===== src/rtl/adc_scan_avg.sv =====
// Scans a channel range on the modular ADC, averages 2^AVG_LOG2 samples per
// channel, converts the average to millivolts and keeps a per-slot readback bank.
module adc_scan_avg #(
    parameter int NUM_CH   = 6,
    parameter int FIRST_CH = 1,
    parameter int AVG_LOG2 = 2,
    parameter int DATA_W   = 12,
    parameter int VREF_MV  = 5000,
    parameter int MV_W     = 13
) (
    input  logic              sys_clk,
    input  logic              reset_n,
    input  logic              enable,
    output logic              command_valid,
    output logic [4:0]        command_channel,
    output logic              command_startofpacket,
    output logic              command_endofpacket,
    input  logic              command_ready,
    input  logic              response_valid,
    input  logic [4:0]        response_channel,
    input  logic [DATA_W-1:0] response_data,
    output logic              result_valid,
    output logic [2:0]        result_slot,
    output logic [DATA_W-1:0] result_raw,
    output logic [MV_W-1:0]   result_mv,
    input  logic [2:0]        rd_slot,
    output logic [MV_W-1:0]   rd_mv,
    output logic              mismatch
);
    localparam int NUM_W  = DATA_W + MV_W;
    localparam int SUM_W  = DATA_W + AVG_LOG2;
    localparam int CNT_W  = (AVG_LOG2 > 0) ? AVG_LOG2 : 1;
    localparam int DCNT_W = $clog2(NUM_W);
    localparam logic [CNT_W-1:0]  CNT_LAST = CNT_W'((1 << AVG_LOG2) - 1);
    localparam logic [DCNT_W-1:0] DIV_LAST = DCNT_W'(NUM_W - 1);
    localparam logic [DATA_W:0]   DIVISOR  = {1'b0, {DATA_W{1'b1}}};
    localparam logic [2:0]        SLOT_LAST = 3'(NUM_CH - 1);

    typedef enum logic [2:0] {IDLE, CMD, WAIT, DIV, DONE} state_t;

    state_t              state, state_nxt;
    logic [2:0]          slot;
    logic [CNT_W-1:0]    cnt;
    logic [SUM_W-1:0]    sum;
    logic [DATA_W-1:0]   avg;
    logic [NUM_W-1:0]    dq;
    logic [DATA_W-1:0]   rem;
    logic [DCNT_W-1:0]   div_cnt;
    logic [MV_W-1:0]     bank [8];

    logic [SUM_W-1:0]    sum_nxt;
    logic [DATA_W:0]     trial;
    logic                q_bit;
    logic [DATA_W:0]     rem_full;
    logic                ch_match;
    logic                last_smp;

    function automatic logic [DATA_W-1:0] avg_of(input logic [SUM_W-1:0] total);
        avg_of = DATA_W'(total >> AVG_LOG2);
    endfunction

    assign command_channel       = 5'(FIRST_CH) + {2'b00, slot};
    assign command_valid         = (state == CMD);
    assign command_startofpacket = 1'b1;
    assign command_endofpacket   = 1'b1;

    assign ch_match = (response_channel == command_channel);
    assign last_smp = (cnt == CNT_LAST);
    assign sum_nxt  = sum + SUM_W'(response_data);

    // Restoring division: dq shifts the numerator out and the quotient in.
    assign trial    = {rem, dq[NUM_W-1]};
    assign q_bit    = (trial >= DIVISOR);
    assign rem_full = q_bit ? (trial - DIVISOR) : trial;

    assign rd_mv = (int'(rd_slot) < NUM_CH) ? bank[rd_slot] : '0;

    always_ff @(posedge sys_clk or negedge reset_n) begin
        if (!reset_n) state <= IDLE;
        else          state <= state_nxt;
    end

    always_comb begin
        state_nxt = state;
        case (state)
            IDLE: if (enable) state_nxt = CMD;
            CMD:  if (command_ready) state_nxt = WAIT;
            WAIT: if (response_valid && ch_match) state_nxt = last_smp ? DIV : CMD;
            DIV:  if (div_cnt == DIV_LAST) state_nxt = DONE;
            DONE: state_nxt = enable ? CMD : IDLE;
            default: state_nxt = IDLE;
        endcase
    end

    always_ff @(posedge sys_clk or negedge reset_n) begin
        if (!reset_n) begin
            slot         <= '0;
            cnt          <= '0;
            sum          <= '0;
            avg          <= '0;
            dq           <= '0;
            rem          <= '0;
            div_cnt      <= '0;
            result_valid <= 1'b0;
            result_slot  <= '0;
            result_raw   <= '0;
            result_mv    <= '0;
            mismatch     <= 1'b0;
            for (int i = 0; i < 8; i++) bank[i] <= '0;
        end else begin
            // Any response not consumed as the current channel's sample is dropped.
            mismatch     <= response_valid && !((state == WAIT) && ch_match);
            result_valid <= (state == DONE);
            case (state)
                WAIT: begin
                    if (response_valid && ch_match) begin
                        if (last_smp) begin
                            avg     <= avg_of(sum_nxt);
                            dq      <= NUM_W'(avg_of(sum_nxt)) * NUM_W'(VREF_MV);
                            rem     <= '0;
                            div_cnt <= '0;
                            cnt     <= '0;
                            sum     <= '0;
                        end else begin
                            sum <= sum_nxt;
                            cnt <= cnt + 1'b1;
                        end
                    end
                end
                DIV: begin
                    dq      <= {dq[NUM_W-2:0], q_bit};
                    rem     <= rem_full[DATA_W-1:0];
                    div_cnt <= div_cnt + 1'b1;
                end
                DONE: begin
                    result_slot <= slot;
                    result_raw  <= avg;
                    result_mv   <= dq[MV_W-1:0];
                    bank[slot]  <= dq[MV_W-1:0];
                    slot        <= (slot == SLOT_LAST) ? 3'd0 : slot + 3'd1;
                end
                default: ;
            endcase
        end
    end
endmodule


===== config.mk =====
export PLATFORM = asap7
export DESIGN_NAME = adc_scan_avg
export DESIGN_NICKNAME = d
export VERILOG_FILES = /design/src/rtl/adc_scan_avg.sv
export SDC_FILE = /design/constraint.sdc
export NUM_CORES = 1
export LEC_CHECK = 0
export BUFFER_PORTS_ARGS = -buffer_cell BUFx4_ASAP7_75t_R
export CORE_ASPECT_RATIO = 0.75
export CORE_UTILIZATION = 55
export CORNER = BC
export CTS_CLUSTER_DIAMETER = 8
export CTS_CLUSTER_SIZE = 14
export DETAILED_ROUTE_END_ITERATION = 16
export GPL_TIMING_DRIVEN = 0
export PLACE_DENSITY = 0.75
export SLEW_MARGIN = 40
export SYNTH_ARGS = -nofsm -noshare
export SYNTH_HDL_FRONTEND = slang
export SYNTH_SLANG_ARGS = --single-unit

===== constraint.sdc =====
# times in ps, capacitances in fF
create_clock -name sys_clk -period 1640 [get_ports sys_clk]
set_input_delay 82 -clock sys_clk [delete_from_list [all_inputs] [get_ports sys_clk]]
set_output_delay 82 -clock sys_clk [all_outputs]
set_load 0.5 [all_outputs]

==> results.toml <==
[route]
first_iter_violations = 347
wl_per_cell_um = 2.277
vias = 13909
via_per_inst = 7.858
drc_errors = 0
ant_nets = 0
totalWireLength_mm = 4.031
drt-pass1-iter-count = 4

[global_route]
grt_util_m2_pct = 31.88
grt_overflow = 0
grt_start_max_net_pins = 70
grt_pass1_vias = 12347
grt_util_m4_pct = 3.466
use_m3_pct = 20.50
top_usage_layer = "M2"
track_usage_pct = 11.62
grt_pass1_wl_mm = 6.346

[setup_path]
path_max_fanout = 10
crit_family = "adder cells"
crit_start = "sum[0]"
cp-start-kind = "register"
endpoint_kind = "register"
reg2regPathDepth = 28
rrSetupSlack_ps = 885
cpMostUsedCell = "INVx1"
worst-endpoint-required_ps = 1694
crit_type = "reg2reg"
critPathArrivalTime_ps = 809
rr_startpoint = "sum[0]"
max_stage_delay_ps = 61
slowest_stage = "FAx1"
rr_endpoint = "dq[23]"
path_buf_inv = 7

[floorplan]
rows = 59
die_area_sq_um = 421.4
die_h_um = 18.03
coreArea_sq_um = 339.8
die_x_um = 23.37
io_pins = 76
start_util_pct = 55.45

[layout]
regArea_sq_um = 69.75
area_growth_pct = 14.03
drive_above_1_share_pct = 33.29
multiInputGateArea_sq_um = 106.9
diodes = 0
nets = 1688
fillers = 1801

[sta]
rsz0062_at_grt = "no"
tns_ps = 0
max_freq_ghz = 1.324
relSlewSlack_pct = 62.32
worst_pin_slew_ps = 120.6
slew_viol_final = 0
setup_viol = 0
hold_viol = 0
timing.clock.skew_ps = 6.377
finalCritPeriodShare_pct = 46.05
hold_slack_ps = 28.66
layout_min_cycle_time_ps = 755.3

[cts]
cts_buffers = 17
cts.root.buffer_cell = "BUFx8"
ctsHtreeMaxLevel = 4
cts_buffer_depth = 2
holdBufCountCts = 0
postCtsSetupRepairBufs = 0
insertion_delay_ps = 62
ctsResizeCount = 0
cts_tree = "done"
clkSlewWorstSetupHoldPaths_ps = 12
clock-sinks = 184

[job]
maxCapViolations = 0

[logic_synthesis]
synth_area_sq_um = 188.4
yosysWarnings = 1
seq_area_frac_synth_pct = 37.02
synthTopCellsByArea = "DFFASRHQNx1, NAND2x1, OA21x2"
synthTopCellsByCount = "DFFASRHQNx1, NAND2x1, INVx1"
synth.top_cell.area_share_pct = 37.02
ys_ff_latch = 184
synth.distinct_cells = 50
netlist_instances = 1364
syn_avg_cell_area_sq_um = 0.1381
synthArstFlopShare_pct = 100.0
synth_most_common_cell = "DFFASRHQNx1"
synth_area_leader_cell = "DFFASRHQNx1"
synth_ff_type = "DFFASRHQNx1"

[run_status]
status = "complete, no violations"

[placed_design]
portBuffers = 69
gp_congestion = 0.6020
hpwl_mm = 3.138

[pwr]
power_density_nw_per_um2 = 6967
ir_drop_v = 0.005510
power_leakage_nw = 124.3

[min_path]
hold_path_class = "in2async"
==> layout make-up <==
type	instances	area share, %
tap	118	1.602
inverter	127	2.640
multi-input combinational	970	49.77
timing repair buffer	71	3.610
clock buffer	23	2.864
buffer	81	2.782
sequential	184	32.46
clock inverter	9	0.4615
tie	187	3.807
==> logic make-up after synthesis <==
kind of cell / count (synthesis) / share of synthesized area, %
simple gates: 441 / 21.33
compound gates: 417 / 25.47
buf+inv: 208 / 6.183
flops: 184 / 37.02
xor+xnor: 78 / 6.655
fa+ha+maj: 34 / 3.296
other cells: 2 / 0.04643
==> where the power goes <==
| group | internal, mW | switching, mW |
|---|---|---|
| clock | 0.109 | 0.0721 |
| combinational | 0.566 | 0.538 |
| sequential | 0.181 | 0.0301 |
==> sequential cells by signal, summed over array words and instances, names as in the netlist <==
name and count:
sum 14, slot 3, cnt 2, bank 78, div_cnt 5, result_valid 1, result_raw 12, result_slot 3
mismatch 1, state 3, result_mv 13, avg 12, dq 25, rem 12
==> cell usage in the layout, fill, tap and decap left out, types with 17 or more instances in the layout <==
master / instances
AOI21x1: 60
TIEHIx1: 186
BUFx2: 82
OR4x1: 22
FAx1: 24
NAND2x1: 125
AND2x2: 93
XOR2x2: 22
AND4x1: 17
XNOR2x2: 54
BUFx4: 68
AO221x1: 18
AO21x1: 101
NOR2x1: 53
DFFASRHQNx1: 184
OAI21x1: 38
OA21x2: 100
INVx1: 122
BUFx16f: 18
AND3x1: 45
OA211x2: 24
OR3x1: 41
OR2x2: 27
==> stage by stage <==
step,cells,utilization [%],instance area [sq um],total power [mW],worst slack [ps]
floorplan,1549,-,196.5,1.192,947.7
CTS,1770,63.23,214.9,1.493,899.1
global placement,1736,60.92,207.0,1.298,872.2
global route,1770,63.23,214.9,1.547,864.6
finish,1770,63.23,214.9,1.497,884.7
detailed placement,1738,61.13,207.7,1.310,866.2
==> metal layers <==
layer / part of all wire [%] / wire length, um
M7: 0 / 0
M6: 0.025 / 1
M5: 1.3 / 53
M4: 15 / 593
M3: 44 / 1759
M2: 40 / 1624
==> worst max path at each step <==
stage / end / slack [ps] / depth (start not counted)
floorplan: dq[23] / 948 / 27
global placement: dq[23] / 872 / 28
detailed placement: dq[23] / 866 / 28
CTS: dq[23] / 899 / 28
global route: dq[23] / 865 / 28
finish: dq[23] / 885 / 28
Note: power is estimated with default switching activity, not from simulation.
